**config.mk**
```make
export PLATFORM = ihp-sg13g2
export DESIGN_NAME = fetch_queue
export DESIGN_NICKNAME = d
export VERILOG_FILES = /design/src/rtl/fetch_queue.sv
export SDC_FILE = /design/constraint.sdc
export NUM_CORES = 1
export LEC_CHECK = 0
export ABC_AREA = 0
export BUFFER_PORTS_ARGS = -buffer_cell sg13g2_buf_2
export CORE_UTILIZATION = 63
export CTS_CLUSTER_SIZE = 5
export DETAILED_ROUTE_END_ITERATION = 6
export PLACE_DENSITY_LB_ADDON = 0.08
export REMOVE_ABC_BUFFERS = 1
export SLEW_MARGIN = 20
export SYNTH_ARGS = -nofsm -noshare
export SYNTH_HDL_FRONTEND = slang
export SYNTH_SLANG_ARGS = --single-unit
```
**constraint.sdc**
```tcl
create_clock -name clk -period 4.3 [get_ports clk]
set_clock_uncertainty 0.2 [all_clocks]
set_input_delay 0.43 -clock clk [delete_from_list [all_inputs] [get_ports clk]]
set_output_delay 0.43 -clock clk [all_outputs]
set_load 0.05 [all_outputs]
```
**src/rtl/fetch_queue.sv**
```systemverilog
// Instruction prefetch: issues word fetches under a credit limit, buffers in-order responses, flushes on redirect.
// Optional FETCH_QUEUE_BYPASS_EN forwards a response straight to decode when nothing is queued ahead of it.
module fetch_queue #(
    parameter int              DEPTH    = 4,
    parameter int              XLEN     = 32,
    parameter logic [XLEN-1:0] RESET_PC = '0
) (
    input  logic                         clk,
    input  logic                         rst,
    output logic                         imem_req,
    output logic [XLEN-1:0]              imem_addr,
    input  logic                         imem_gnt,
    input  logic                         imem_rvalid,
    input  logic [XLEN-1:0]              imem_rdata,
    input  logic                         redirect,
    input  logic [XLEN-1:0]              redirect_pc,
    output logic                         inst_valid,
    output logic [XLEN-1:0]              inst,
    output logic [XLEN-1:0]              inst_pc,
    input  logic                         inst_ready,
    output logic [$clog2(DEPTH+1)-1:0]   occupancy
);
    localparam int CW = $clog2(DEPTH + 1);
    localparam int PW = $clog2(DEPTH);
    localparam logic [CW:0]   DEPTH_W = (CW + 1)'(DEPTH);
    localparam logic [CW-1:0] DEPTH_C = CW'(DEPTH);

    logic [XLEN-1:0] fetch_pc;
    logic [XLEN-1:0] resp_pc;
    logic [XLEN-1:0] q_data [DEPTH];
    logic [XLEN-1:0] q_pc   [DEPTH];
    logic [PW-1:0]   rd_ptr;
    logic [PW-1:0]   wr_ptr;
    logic [CW-1:0]   count;
    logic [CW-1:0]   outstanding;
    logic [CW-1:0]   drop_cnt;
    logic [XLEN-1:0] target;
    logic            issue;
    logic            accept;
    logic            bypass;
    logic            push;
    logic            pop;

    assign target    = redirect_pc & ~XLEN'(3);
    // Credit rule: queued words plus in-flight requests never exceed the queue size.
    assign imem_req  = !rst && !redirect && (({1'b0, count} + {1'b0, outstanding}) < DEPTH_W);
    assign imem_addr = fetch_pc;
    assign issue     = imem_req && imem_gnt;
    assign accept    = imem_rvalid && (drop_cnt == '0) && !redirect;

`ifdef FETCH_QUEUE_BYPASS_EN
    assign bypass  = accept && (count == '0);
    assign inst    = bypass ? imem_rdata : q_data[rd_ptr];
    assign inst_pc = bypass ? resp_pc    : q_pc[rd_ptr];
`else
    assign bypass  = 1'b0;
    assign inst    = q_data[rd_ptr];
    assign inst_pc = q_pc[rd_ptr];
`endif

    assign push       = accept && !(bypass && inst_ready);
    assign pop        = (count != '0) && inst_ready && !redirect;
    assign inst_valid = (count != '0) || bypass;
    assign occupancy  = count;

    always_ff @(posedge clk) begin
        if (rst) begin
            fetch_pc    <= RESET_PC;
            resp_pc     <= RESET_PC;
            rd_ptr      <= '0;
            wr_ptr      <= '0;
            count       <= '0;
            outstanding <= '0;
            drop_cnt    <= '0;
        end else if (redirect) begin
            // Everything still in flight is stale, including a word arriving right now.
            fetch_pc    <= target;
            resp_pc     <= target;
            rd_ptr      <= '0;
            wr_ptr      <= '0;
            count       <= '0;
            outstanding <= outstanding - CW'(imem_rvalid);
            drop_cnt    <= outstanding - CW'(imem_rvalid);
        end else begin
            if (issue)  fetch_pc <= fetch_pc + XLEN'(4);
            if (accept) resp_pc  <= resp_pc + XLEN'(4);
            if (push)   wr_ptr   <= wr_ptr + PW'(1);
            if (pop)    rd_ptr   <= rd_ptr + PW'(1);
            count       <= count + CW'(push) - CW'(pop);
            outstanding <= outstanding + CW'(issue) - CW'(imem_rvalid);
            if (imem_rvalid && (drop_cnt != '0)) drop_cnt <= drop_cnt - CW'(1);
        end
    end

    always_ff @(posedge clk) begin
        if (push) begin
            q_data[wr_ptr] <= imem_rdata;
            q_pc[wr_ptr]   <= resp_pc;
        end
    end

    always_ff @(posedge clk) begin
        if (!rst) begin
            assert (!(push && !pop && (count == DEPTH_C)));
        end
    end
endmodule

```
# Word-level counts from Yosys, hierarchy flattened
# Memories as Yosys holds them, arrays and structs flattened. A register that Yosys moved wholly into a read port is not among the register bits.
# Cells that the tools add are included.
[totals]
regBits = 77
ram_bits = 256
input_bits = 70
out_inout_bits = 101
word_cells = 53
mem_count = 2
[classes]
add_sub_neg = 11
order_cmp = 1
mux = 13
reduce_logical = 17
[memory_table]
columns = ["name", "depth", "width", "read_ports", "rd_clocked_by_memory_dff", "wr", "line_no", "source"]
rows = [
  ["q_data", 4, 32, 1, 1, 1, "30", "logic [XLEN-1:0] q_data [DEPTH];"],
  ["q_pc", 4, 32, 1, 1, 1, "31", "logic [XLEN-1:0] q_pc [DEPTH];"],
]
[op_table]
columns = ["operator", "n"]
rows = [
  ["2-to-1 mux 32 bit", 4],
  ["adder 32 x 3 -> 32 bit, second input constant", 2],
  ["2-to-1 mux 3 bit", 3],
  ["subtractor 3 x 1 -> 3 bit", 3],
  ["logical AND 1 bit", 8],
  ["2-to-1 mux 2 bit", 4],
  ["adder 3 x 1 -> 3 bit", 2],
  ["nonzero test 2 bit", 3],
  ["nonzero test 3 bit", 2],
  ["adder 2 x 1 -> 2 bit, second input constant", 2],
  ["adder 3 x 3 -> 4 bit", 1],
  ["< comparator 4 x 3 -> 1 bit, second input constant", 1],
  ["logical NOT 3 bit", 1],
  ["subtractor 3 x 1 -> 3 bit, second input constant", 1],
  ["logical NOT 1 bit", 2],
  ["2-to-1 mux 1 bit", 2],
  ["OR reduction 2 bit", 1],
]

# Depth between registers and ports, before layout
# Gate-level depths: netlist of run 1.
[depth]
depth_word = 7
mapped_depth = 8
depth_no_buf = 5

# Worst setup path after synthesis of run 1
# Ideal clock, no wire load.
[synth_path]
path_type = "register to output"
startpoint = "reg with a tool-made name"
endpoint = "out inst[0]"
arrival_ps = 1125
t_required_ps = 3670
path_slack_ps = 2545
path_stages_with_launch = 4
path_buffers = 2
cell_sequence = "dfrbpq_1 -> buf_1 -> buf_1 -> mux4_1"
[synth_lines]
columns = ["element", "line_no", "source"]
rows = [
  ["end: declaration", "18", "output logic [XLEN-1:0] inst,"],
]

==> results of run 1 <==
[metal layers]
layer | up-vias | track usage, % | part of all wire, %
Metal1 | 5388 | - | -
Metal2 | 4799 | 28.5 | 55
Metal3 | 166 | 17.8 | 43
Metal4 | 2 | 0.364 | 2.0
Metal5 | - | 0 | 0.025
[final cells by class]
class | count | area share, %
tie cells | 327 | 6.60
flip-flops and latches | 323 | 44.0
inverters | 24 | 0.363
repair buffers | 266 | 6.30
multi-input cells | 700 | 30.5
clock inverters | 1 | 0.0202
clock buffers | 97 | 12.2
[worst register-to-register path, delay by kind of cell, from the launching register on]
family | cells | stage delay, ns
and+or+nand+nor | 4 | 1.11
buffers and inverters | 3 | 0.65
DFF | 1 | 0.20
muxes | 1 | 0.19
[stage by stage]
step	hold slack [ns]	utilization, %	power, uW	TNS [ns]
final	0.0555	81.9	10200	0
after CTS	0.0152	81.9	10300	0
after global placement	0.108	71.9	5810	0
after floorplan	0.0932	-	5540	-148.25
after detailed placement	0.109	71.9	5840	0
after global routing	0.0128	81.9	10500	0
[cell usage after synthesis]
library cell and count:
nand4_1 24, dfrbpq_1 323, buf_1 53, mux2_1 253, nor2b_2 1, and4_1 4, xnor2_1 28, or2_1 6
nor2_1 28, a21oi_2 1, or4_1 4, nor4_1 8, a221oi_1 6, o21ai_1 36, xor2_1 17, buf_2 20
nand2b_1 6, a22oi_1 18, nand3_1 30, buf_4 37, a21o_1 10, and3_1 14, or3_1 2, tiehi 1
nor2b_1 4, buf_16 1, nor3_1 12, nor4_2 7, a21oi_1 66, nor3_2 1, inv_1 24, tielo 1
nand3b_1 6, nand2_1 35, mux4_1 62, and2_1 10, nor2_2 1, buf_8 8
[power groups by stage]
stage	sequential (uW)	clock [uW]	combinational [uW]
floorplan	4730	0	806
global placement	4750	0	1060
detailed placement	4760	0	1070
CTS	4740	4420	1090
global route	4770	4550	1160
finish	4740	4410	1090
[cell usage in the layout, fill, tap and decap left out, drive strengths merged, types with 25 or more instances in the layout]
cell type and instances:
o21ai 36, mux4 62, a21oi 67, mux2 253, dfrbpq 323, nand3 30, tiehi 323, nand2 35
inv 25, buf 363, xnor2 28, nor2 29
[flip-flops by register name (all words and copies together), names as in the netlist, named ones only]
register     count
q_data         128
q_pc           120
imem_addr       30
resp_pc         30
drop_cnt         3
occupancy        3
outstanding      3
rd_ptr           2
wr_ptr           2
[cell families (layout without fill, tap and decap cells)]
logic type | after synthesis | after routing | share of synthesized area (%)
other | 2 | 327 | 0.0513
muxes | 315 | 315 | 24.6
and+or+nand+nor | 203 | 203 | 7.11
AOI/OAI and AO/OA | 137 | 137 | 4.77
DFF | 323 | 323 | 56.0
buffers and inverters | 143 | 388 | 5.19
xor gates and xnor gates | 45 | 45 | 2.31
[path summary, 6_finish.rpt]
kind | startpoint | end | slack (ns)
setup / recovery | flip-flop | inst[23] | 1.58
hold / removal | imem_rdata[29] | q_data[3][29]$_DFFE_PP_ | 0.06
setup reg to reg | drop_cnt[1]$_SDFFE_PP0P_ | q_data[3][24]$_DFFE_PP_ | 1.82
hold reg to reg | q_pc[3][26]$_DFFE_PP_ | q_pc[3][26]$_DFFE_PP_ | 0.11
==> key figures, run 1 <==
Outcome
  – Failing checks: max-fanout violations
  – Status: finished with violations

Setup path
  – Crit path buf inv count: 5
  – Slowest stage cell on the critical path: buf_1
  – CP arrival: 2.09 ns
  – CP dominant cell by count: buf_1
  – CP max stage delay: 0.31 ns
  – Delay-heaviest family, CP: buffers and inverters
  – Critical path type: reg2out
  – Crit-path cells: buf_1 > buf_1 > buf_1 > buf_1 > mux4_1 > buf_2
  – CP Capture Type: primary output
  – Max FO, Critical Path: 8
  – Worst r2r path cells: 8
  – Critical Path Source Type: flip-flop
  – Worst Path Required: 3.67 ns
  – CP Depth: 6

CTS
  – PostCTS Resize Cnt: 0
  – H-Tree Depth: 4
  – Hold buffers post-CTS: 0
  – CTS tree: built
  – Clk slew on worst S/H paths: ~0.020 ns
  – Clk root buf: buf_8
  – Clock Latency Late Sink: 0.39 ns
  – Bufs on Longest Clock Path: 3
  – Setup Buffers After CTS: 0
  – CTS Buf Count: ~80
  – Clock Sink Count: around 320

Routing
  – Metal4 WL: between 1000 and 1500 um
  – Routed length on Metal3: 22900 um
  – DRC: 0
  – Vias per cell: 5.96
  – WL final: 53000 um
  – First-pass DRT Iterations: 5
  – 1st-iter DRT viols: 544
  – Routed len/inst: 30.5 um
  – WL Metal2: 29000 um
  – Routed Antenna Nets: 0
  – Via count: 10400

Logic synthesis
  – Ranking of synthesized cells by area: dfrbpq_1, mux2_1, mux4_1
  – Post-synth top area cell: dfrbpq_1
  – Synthesized area per cell: 24.2 um2
  – Synthesized cell area: 28300 um2
  – Yosys reg bits: ~320
  – Netlist cell types: 38
  – Post-synthesis sequential area ratio: 56.0%
  – Syn Inst Count: 1168
  – Top cell type's share of synthesized area: 56.0%
  – Synth Warn #: 1

STA
  – Endpoints failing setup: 0
  – Fin. max-slew vios: 0
  – Max-fanout violation count: 1
  – Final worst path period share: 63.2%
  – Final setup margin: ~1.6 ns
  – Fmax: roughly 0.37 GHz
  – Worst Tran Pin Value: 0.844 ns
  – Minimum clock period: between 2 and 3 ns
  – RSZ-0062 raised after global routing: false
  – Relative slew slack: 66.3%
  – Final Hold Fails: 0

Placement
  – DP Worst Slack: between 1.5 and 2 ns
  – Cell Area, Placed: 31600 um2
  – # port buffers: 164
  – DP Cell Count: around 1600
  – GPL Wtd Cong: roughly 0.53
  – Hpwl dp: between 30000 and 40000 um

Power and ir drop
  – Psw: between 1500 and 2000 uW
  – Power density over cell area: 285 nW/um2
  – Sequential share of power: 46.3%
  – Max VDD drop: 4720 uV
  – Logic pwr share: between 10% and 20%
  – Sw Ratio: 19.0%
  – Part of the power in the clock network: 43.0%
  – Internal Power: a little over 8000 uW
  – Leak Pwr: roughly 0.81 uW

Die
  – Core area: 43900 um2
  – Rows: 55
  – I/O Pins: 171
  – Die area: between 60000 and 70000 um2
  – Die Span X: approximately 250 um
  – Initial Util: approximately 64%
  – DIE HEIGHT: 247 um
  – N_taps: 0

GRT
  – Total GRT Usage: 11.4%
  – First-pass GRT wire length: 81300 um
  – Total gr overflow: 0
  – Number of global-route vias before repair: 11200
  – Initial antenna violation count: 0
  – Largest net degree at the start of global routing: 17

Final layout
  – # diodes: 0
  – Post-route design area: roughly 36000 um2
  – Share of layout cells above drive strength 1: 16.3%
  – Area growth syn-to-layout: 27.1%
  – Nets: 1794
  – Sequential Area: 15800 um2
  – Multi-input gate area: 11000 um2
  – # fillers: 1438
  – Non-filler cells, final: roughly 1700

Min path
  – Hold depth: 2
  – Tightest Hold Check Type: in2reg

Flow run
  – Max-cap viol count: 0
(Power assumes the default switching activity.)
==> run 2, diff against run 1 <==
--- a/config.mk
+++ b/config.mk
@@ -5,9 +5,9 @@
 export SDC_FILE = /design/constraint.sdc
 export NUM_CORES = 1
 export LEC_CHECK = 0
-export ABC_AREA = 0
+export ABC_AREA = 1
 export BUFFER_PORTS_ARGS = -buffer_cell sg13g2_buf_2
-export CORE_UTILIZATION = 63
+export CORE_UTILIZATION = 53
 export CTS_CLUSTER_SIZE = 5
 export DETAILED_ROUTE_END_ITERATION = 6
 export PLACE_DENSITY_LB_ADDON = 0.08
==> constraint.sdc (replaced) <==
create_clock -name clk -period 2.4 [get_ports clk]
set_clock_uncertainty 0.2 [all_clocks]
set_input_delay 0.24 -clock clk [delete_from_list [all_inputs] [get_ports clk]]
set_output_delay 0.24 -clock clk [all_outputs]
set_load 0.05 [all_outputs]
==> run 2 against run 1 <==
Against the previous run: the flow finishes with violations (max-fanout violations, negative setup slack); via count is 39% higher; core utilization is 8.1 points lower; synthesized cell count is 52% higher; die area is 14% higher; power is 75% higher; largest power group unchanged.
==> key figures, run 2 <==
STA
  – RSZ-0062 raised after global routing: true (was false)
  – Final worst path period share: 103%
  – Fmax: 0.405 GHz
  – Relative slew slack: 84.4% (was 66.3%)
  – Setup TNS: -0.192 ns (was 0 ns)
  – Final setup margin: -0.0720 ns (was 1.58 ns)
  – Fin. max-slew vios: 0 (unchanged)
  – Worst Tran Pin Value: 0.390 ns (was 0.844 ns)
  – Minimum clock period: 2.47 ns
  – Hold Slack: 0.0416 ns (was 0.0555 ns)
  – Endpoints failing setup: 6 (was 0)
  – Max-fanout violation count: 1 (unchanged)
  – Final Hold Fails: 0 (unchanged)

GRT
  – Total GRT Usage: 11.1% (was 11.4%)
  – Grt peak-use layer: Metal2 (unchanged)
  – First-pass GRT wire length: 93900 um (was 81300 um)
  – Metal2 usage: 27.5% (was 28.5%)
  – Metal3 Use GR: 17.9% (was 17.8%)
  – Metal4 usage: 0.155% (was 0.364%)
  – Total gr overflow: 0 (unchanged)
  – Number of global-route vias before repair: 14500 (was 11200)
  – Initial antenna violation count: 0 (unchanged)
  – Largest net degree at the start of global routing: 17 (unchanged)

Placement
  – DP Worst Slack: -0.0988 ns (was 1.52 ns)
  – GPL Wtd Cong: 0.578 (was 0.535)
  – # port buffers: 164 (unchanged)
  – Hpwl dp: 43800 um (was 38100 um)

Logic synthesis
  – Syn Inst Count: 1772 (was 1168)
  – Synthesized area per cell: 15.7 um2 (was 24.2 um2)
  – Synthesized cell area: 27800 um2 (was 28300 um2)
  – Most common cell in the netlist: nand2_1 (was dfrbpq_1)
  – Top post-synthesis cells by count: nand2_1, dfrbpq_1, o21ai_1, a21oi_1, buf_1 (was dfrbpq_1, mux2_1, a21oi_1, mux4_1, buf_1)
  – Ranking of synthesized cells by area: dfrbpq_1, nand2_1, o21ai_1 (was dfrbpq_1, mux2_1, mux4_1)
  – Synth Warn #: 1 (unchanged)
  – Yosys reg bits: 323 (unchanged)
  – Post-synth top area cell: dfrbpq_1 (unchanged)
  – Post-synthesis sequential area ratio: 56.9% (was 56.0%)
  – Netlist cell types: 29 (was 38)
  – Top cell type's share of synthesized area: 56.9% (was 56.0%)
  – Post-synth top flop: dfrbpq_1 (unchanged)

Die
  – Rows: 60 (was 55)
  – Die area: 69700 um2 (was 60900 um2)
  – Core area: 51800 um2 (was 43900 um2)
  – I/O Pins: 171 (unchanged)
  – N_taps: 0 (unchanged)
  – Initial Util: 53.7% (was 64.4%)
  – DIE HEIGHT: 264 um (was 247 um)
  – Die Span X: 264 um (was 247 um)

Setup path
  – CP Capture Type: flip-flop (was primary output)
  – Worst r2r path cells: 17 (was 8)
  – CP arrival: 2.54 ns (was 2.09 ns)
  – Critical path type: reg2reg (was reg2out)
  – Reg-to-reg endpoint: resp_pc[31]$_SDFFE_PP0P_ (was q_data[3][24]$_DFFE_PP_)
  – RR Startpoint: resp_pc[3]$_SDFFE_PP0P_ (was drop_cnt[1]$_SDFFE_PP0P_)
  – Max FO, Critical Path: 3 (was 8)
  – Critical Path Source Type: flip-flop (unchanged)
  – FF-to-FF setup slack: -0.07 ns (was 1.82 ns)
  – Worst Path Required: 2.47 ns (was 3.67 ns)

Final layout
  – # diodes: 0 (unchanged)
  – # fillers: 2333 (was 1438)
  – Multi-input gate area: 10500 um2 (was 11000 um2)
  – Sequential Area: 15800 um2 (unchanged)
  – Most common cell after layout, fill and taps aside: nand2_1
  – Share of layout cells above drive strength 1: 12.6% (was 16.3%)
  – Nets: 2610 (was 1794)
  – Commonest cells after routing, fill and taps aside: nand2_1, dfrbpq_1, tiehi (was dfrbpq_1, tiehi, mux2_1)
  – Max reg flops: 128 (unchanged)
  – Area growth syn-to-layout: 37.4% (was 27.1%)
  – Biggest register: q_data (unchanged)
  – Regs by FF count: q_data: 128 flops, q_pc: 120 flops (unchanged)

Routing
  – WL final: 59900 um (was 53000 um)
  – Routed Antenna Nets: 0 (unchanged)
  – Vias per cell: 5.62 (was 5.96)
  – DRC: 0 (unchanged)
  – 1st-iter DRT viols: 661 (was 544)
  – First-pass DRT Iterations: 4 (was 5)
  – Routed len/inst: 23.5 um (was 30.5 um)
  – Via count: 14400 (was 10400)

Min path
  – Tightest Hold Check Type: in2reg (unchanged)
  – Hold endpoint: occupancy[1]$_SDFF_PP0_ (was q_data[3][29]$_DFFE_PP_)
  – Hold depth: 5 (was 2)
  – Hold Crit Start: redirect (was imem_rdata[29])

CTS
  – Clk root buf: buf_8 (unchanged)
  – Clock Latency Late Sink: 0.40 ns (was 0.39 ns)
  – CTS Buf Count: 82 (unchanged)
  – CTS tree: built (unchanged)
  – Bufs on Longest Clock Path: 3 (unchanged)
  – H-Tree Depth: 4 (unchanged)
  – Clock Sink Count: 323 (unchanged)
  – Clk slew on worst S/H paths: 0.02 ns (about the same)

Outcome
  – Failing checks: max-fanout violations, negative setup slack (was max-fanout violations)
  – Status: finished with violations (unchanged)

Power and ir drop
  – Tot Pwr: 17900 uW (was 10200 uW)
  – Leak Pwr: 1.12 uW (was 0.812 uW)
  – Max VDD drop: 13000 uV (was 4720 uV)
  – Power density over cell area: 468 nW/um2 (was 285 nW/um2)

Flow run
  – Max-cap viol count: 0 (unchanged)
## run 2: logic make-up (layout without fill, tap and decap cells)
group | count (synthesis) | in the layout | synth area share, %
and+or+nand+nor | 597 | 597 | 16.7
AOI/OAI and AO/OA | 589 | 589 | 19.9
DFF | 323 | 323 | 56.9
buffers and inverters | 248 | 705 | 5.74
xor gates and xnor gates | 13 | 13 | 0.679
other | 2 | 327 | 0.0522
## run 2: final cells by class
| class | instances | share of cell area [%] |
|---|---|---|
| Clock buffer | 97 | 11.5 |
| Inverter | 122 | 1.75 |
| Clock inverter | 1 | 0.0190 |
| Multi-Input combinational cell | 1199 | 27.4 |
| Tie cell | 327 | 6.21 |
| Timing Repair Buffer | 485 | 11.8 |
| Sequential cell | 323 | 41.4 |
## run 2: through the flow
step,instances,utilization (%),instance area (um2)
final,2554,73.7,38200
after global routing,2554,73.7,38200
after CTS,2535,73.3,38000
after detailed placement,2366,62.7,32500
after global placement,2366,62.7,32500
after floorplan,1971,-,29200
## run 2: report_power, final
group | switching (uW) | internal (uW)
registers | 190 | 7990
clock network | 2150 | 5810
logic | 1200 | 556
total | 3540 | 14400
## run 2: worst max path at each step
stage / endpoint / startpoint / depth (start not counted)
after floorplan: q_data[0][0]$_DFFE_PP_ / drop_cnt[0]$_SDFFE_PP0P_ / 7
after global placement: resp_pc[31]$_SDFFE_PP0P_ / resp_pc[3]$_SDFFE_PP0P_ / 16
after detailed placement: resp_pc[31]$_SDFFE_PP0P_ / resp_pc[3]$_SDFFE_PP0P_ / 16
after CTS: imem_addr[30]$_SDFFE_PP0P_ / imem_addr[3]$_SDFFE_PP0P_ / 17
after global routing: imem_addr[30]$_SDFFE_PP0P_ / imem_addr[3]$_SDFFE_PP0P_ / 17
final: resp_pc[31]$_SDFFE_PP0P_ / resp_pc[3]$_SDFFE_PP0P_ / 17
## run 2: repair_timing
action                                 in CTS  in global routing
gates resized for setup                     6                 21
endpoints found under the hold margin     191                  0
setup buffers                               7                 33
pin swaps                                   4                 16
hold buffers                               64                  0
setup endpoints to repair                   7                 40
## run 2: worst max-delay path: stages, from the launching register on
cell and delay (ns):
dfrbpq_1 0.18, buf_2 0.09, nand3_1 0.11, nor3_2 0.10
nand4_1 0.16, nor3_2 0.14, nand4_1 0.21, nor3_2 0.14
nand4_1 0.18, nor3_2 0.13, nand4_1 0.12, buf_2 0.12
nor3_2 0.13, nand4_1 0.13, nand2_1 0.06, nand2_1 0.05
nand2_1 0.04, a21oi_1 0.06
## run 2: metal layers
metal	vias to the layer above	routed length, um
Metal4	2	1720
Metal5	-	11
Metal1	7498	-
Metal3	318	26300
Metal2	6536	31900
==> run 3, diff against run 2 <==
--- a/config.mk
+++ b/config.mk
@@ -8,6 +8,7 @@
 export ABC_AREA = 1
 export BUFFER_PORTS_ARGS = -buffer_cell sg13g2_buf_2
 export CORE_UTILIZATION = 53
+export CTS_BUF_LIST = sg13g2_buf_16
 export CTS_CLUSTER_SIZE = 5
 export DETAILED_ROUTE_END_ITERATION = 6
 export PLACE_DENSITY_LB_ADDON = 0.08
==> run 3 against run 2 <==
Against the previous run: the run still ends with max-fanout violations, negative setup slack unresolved; core utilization decreased by 0.11 points; sequential power about the same; maximum frequency barely moved; power increased by 0.15%; clock-buffer cell count unchanged; critical endpoint unchanged; largest power group unchanged; highest routed layer is now Metal4.
==> key figures, run 3 (synthesis results as in run 2) <==
GRT
  – Metal2 usage: 27.4% (was 27.5%)
  – Number of global-route vias before repair: 14400 (was 14500)
  – Metal4 usage: 0.118% (was 0.155%)
  – Grt peak-use layer: Metal2 (unchanged)
  – First-pass GRT wire length: 93600 um (was 93900 um)
  – Total gr overflow: 0 (unchanged)
  – Total GRT Usage: 11.1% (about the same)
  – Initial antenna violation count: 0 (unchanged)
  – Largest net degree at the start of global routing: 17 (unchanged)
  – Metal3 Use GR: 17.8% (was 17.9%)

Setup path
  – Crit path buf inv count: 2 (unchanged)
  – Max FO, Critical Path: 3 (unchanged)
  – CP arrival: 2.46 ns (was 2.54 ns)
  – CP Capture Type: flip-flop (unchanged)
  – FF-to-FF setup slack: -0.07 ns (about the same)
  – Critical path type: reg2reg (unchanged)
  – Critical Path Source Type: flip-flop (unchanged)
  – Worst Path Required: 2.39 ns (was 2.47 ns)
  – Delay-heaviest family, CP: simple AND/OR/NAND/NOR gates (unchanged)
  – Crit-path cells: buf_2 > nand3_1 > nor3_2 > nand4_1 > nor3_2 > nand4_1 > nor3_2 > nand4_1 > nor3_2 > nand4_1 > buf_2 > nor3_2 > nand4_1 > nand2_1 > nand2_1 > nand2_1 > a21oi_1 (unchanged)
  – Slowest stage cell on the critical path: nand4_1 (unchanged)
  – CP max stage delay: 0.21 ns (about the same)

Power and ir drop
  – Leak Pwr: 1.12 uW (about the same)
  – Max VDD drop: 11500 uV (was 13000 uV)
  – Logic pwr share: 9.8% (about the same)
  – Part of the power in the clock network: 44.6% (was 44.5%)
  – Internal Power: 14400 uW (about the same)
  – Sequential share of power: 45.6% (was 45.7%)
  – Psw: 3540 uW (about the same)
  – Sw Ratio: 19.8% (about the same)
  – Power density over cell area: 470 nW/um2 (was 468 nW/um2)

Final layout
  – Regs by FF count: q_data: 128 flops, q_pc: 120 flops (unchanged)
  – # diodes: 0 (unchanged)
  – Nets: 2605 (was 2610)
  – Area growth syn-to-layout: 37.2% (was 37.4%)
  – Most common cell after layout, fill and taps aside: nand2_1 (unchanged)
  – Biggest register: q_data (unchanged)
  – Fin util: 73.6% (was 73.7%)
  – # fillers: 2338 (was 2333)
  – Commonest cells after routing, fill and taps aside: nand2_1, dfrbpq_1, tiehi (unchanged)
  – Max reg flops: 128 (unchanged)
  – Share of layout cells above drive strength 1: 12.7% (was 12.6%)

STA
  – Setup TNS: -0.193 ns (was -0.192 ns)
  – Worst Tran Pin Value: 0.387 ns (was 0.390 ns)
  – Max-fanout violation count: 1 (unchanged)
  – Final worst path period share: 103% (about the same)
  – Fmax: 0.404 GHz (was 0.405 GHz)
  – Relative slew slack: 84.5% (was 84.4%)
  – Final setup margin: -0.0735 ns (was -0.0720 ns)
  – RSZ-0062 raised after global routing: true (unchanged)
  – Final Hold Fails: 0 (unchanged)
  – Fin. max-slew vios: 0 (unchanged)
  – Minimum clock period: 2.47 ns (about the same)
  – Endpoints failing setup: 5 (was 6)

Routing
  – WL final: 59700 um (was 59900 um)
  – Routed len/inst: 23.4 um (was 23.5 um)
  – Metal4 WL: 1610 um (was 1720 um)
  – First-pass DRT Iterations: 4 (unchanged)
  – WL Metal2: 31900 um (about the same)
  – 1st-iter DRT viols: 665 (was 661)
  – DRC: 0 (unchanged)
  – Vias per cell: 5.62 (about the same)
  – Routed Antenna Nets: 0 (unchanged)
  – Routed length on Metal3: 26200 um (was 26300 um)
  – Via count: 14300 (was 14400)

Die
  – DIE HEIGHT: 264 um (unchanged)
  – Die area: 69700 um2 (unchanged)
  – Core area: 51800 um2 (unchanged)
  – N_taps: 0 (unchanged)
  – Initial Util: 53.7% (unchanged)
  – Die Span X: 264 um (unchanged)
  – I/O Pins: 171 (unchanged)
  – Rows: 60 (unchanged)

CTS
  – CTS Buf Count: 82 (unchanged)
  – Clk root buf: buf_16 (was buf_8)
  – Bufs on Longest Clock Path: 3 (unchanged)
  – CTS tree: built (unchanged)
  – Clock Sink Count: 323 (unchanged)
  – Clk slew on worst S/H paths: 0.02 ns (about the same)
  – Clock Latency Late Sink: 0.31 ns (was 0.40 ns)
  – H-Tree Depth: 4 (unchanged)

Min path
  – Tightest Hold Check Type: in2reg (unchanged)

Outcome
  – Failing checks: max-fanout violations, negative setup slack (unchanged)
  – Status: finished with violations (unchanged)

Flow run
  – Max-cap viol count: 0 (unchanged)

Placement
  – # port buffers: 164 (unchanged)
  – Hpwl dp: 43800 um (unchanged)
  – GPL Wtd Cong: 0.578 (unchanged)
-- run 3: changes by cell type in the layout (fill, tap and decap cells not counted) --
cell and change:
nor2_1 -1, buf_16 +1, nor2_2 +1, dlygate4sd3_1 -5, buf_8 -1
-- run 3: final timing paths --
path | from | endpoint | cells after the start
max | resp_pc[3]$_SDFFE_PP0P_ | resp_pc[31]$_SDFFE_PP0P_ | 17
min | redirect_pc[15] | resp_pc[15]$_SDFFE_PP0P_ | 5
max reg2reg | resp_pc[3]$_SDFFE_PP0P_ | resp_pc[31]$_SDFFE_PP0P_ | 17
min reg2reg | q_data[0][16]$_DFFE_PP_ | q_data[0][16]$_DFFE_PP_ | 2
-- run 3: metrics by stage --
step | hold slack (ns) | worst slack [ns] | instance area (um2) | std cells | total power [uW]
6_report | 0.0442 | -0.0735 | 38200 | 2549 | 17900
4_1_cts | 0.00955 | 0.00256 | 37900 | 2530 | 17900
3_3_place_gp | 0.0774 | -0.0735 | 32500 | 2366 | 9850
5_1_grt | 0.0295 | -0.208 | 38200 | 2549 | 18400
3_5_place_dp | 0.0815 | -0.0988 | 32500 | 2366 | 9890
2_1_floorplan | 0.0680 | -1.98 | 29200 | 1971 | 9310
-- run 3: timing repair --
action / in CTS / in global routing
resized for setup: 6 / 22
pin swaps: 4 / 16
endpoints found under the setup margin: 7 / 50
hold buffers: 59 / 0
gates cloned: 0 / 0
setup buffers: 7 / 33
endpoints found under the hold margin: 176 / 0
-- run 3: power groups by stage --
| stage | clock (uW) | combinational, uW | sequential [uW] |
|---|---|---|---|
| after global routing | 8270 | 1910 | 8210 |
| after detailed placement | 0 | 1670 | 8220 |
| final | 8000 | 1750 | 8170 |
| after floorplan | 0 | 1100 | 8220 |
| after global placement | 0 | 1640 | 8210 |
| after CTS | 8030 | 1740 | 8170 |
-- run 3: per-layer routing --
metal | vias to the layer above | share of wire (%)
Metal3 | 317 | 44
Metal5 | - | 0
Metal2 | 6530 | 53
Metal1 | 7487 | -
Metal4 | 0 | 2.7
-- run 3: worst register-to-register path, stage by stage, from the launching register on --
cell      delay [ns]
dfrbpq_1        0.18
buf_2           0.09
nand3_1         0.11
nor3_2          0.10
nand4_1         0.16
nor3_2          0.14
nand4_1         0.21
nor3_2          0.14
nand4_1         0.18
nor3_2          0.13
nand4_1         0.12
buf_2           0.12
nor3_2          0.14
nand4_1         0.13
nand2_1         0.06
nand2_1         0.05
nand2_1         0.04
a21oi_1         0.06
-- run 3: area by class of cell --
cell class	instances	area, um2	area share (%)
sequential	323	15800	41.5
tie	327	2370	6.22
timing repair buffer	480	4410	11.6
clock inverter	1	7.26	0.0190
inverter	122	668	1.75
multi-input combinational	1199	10500	27.4
clock buffer	97	4400	11.5
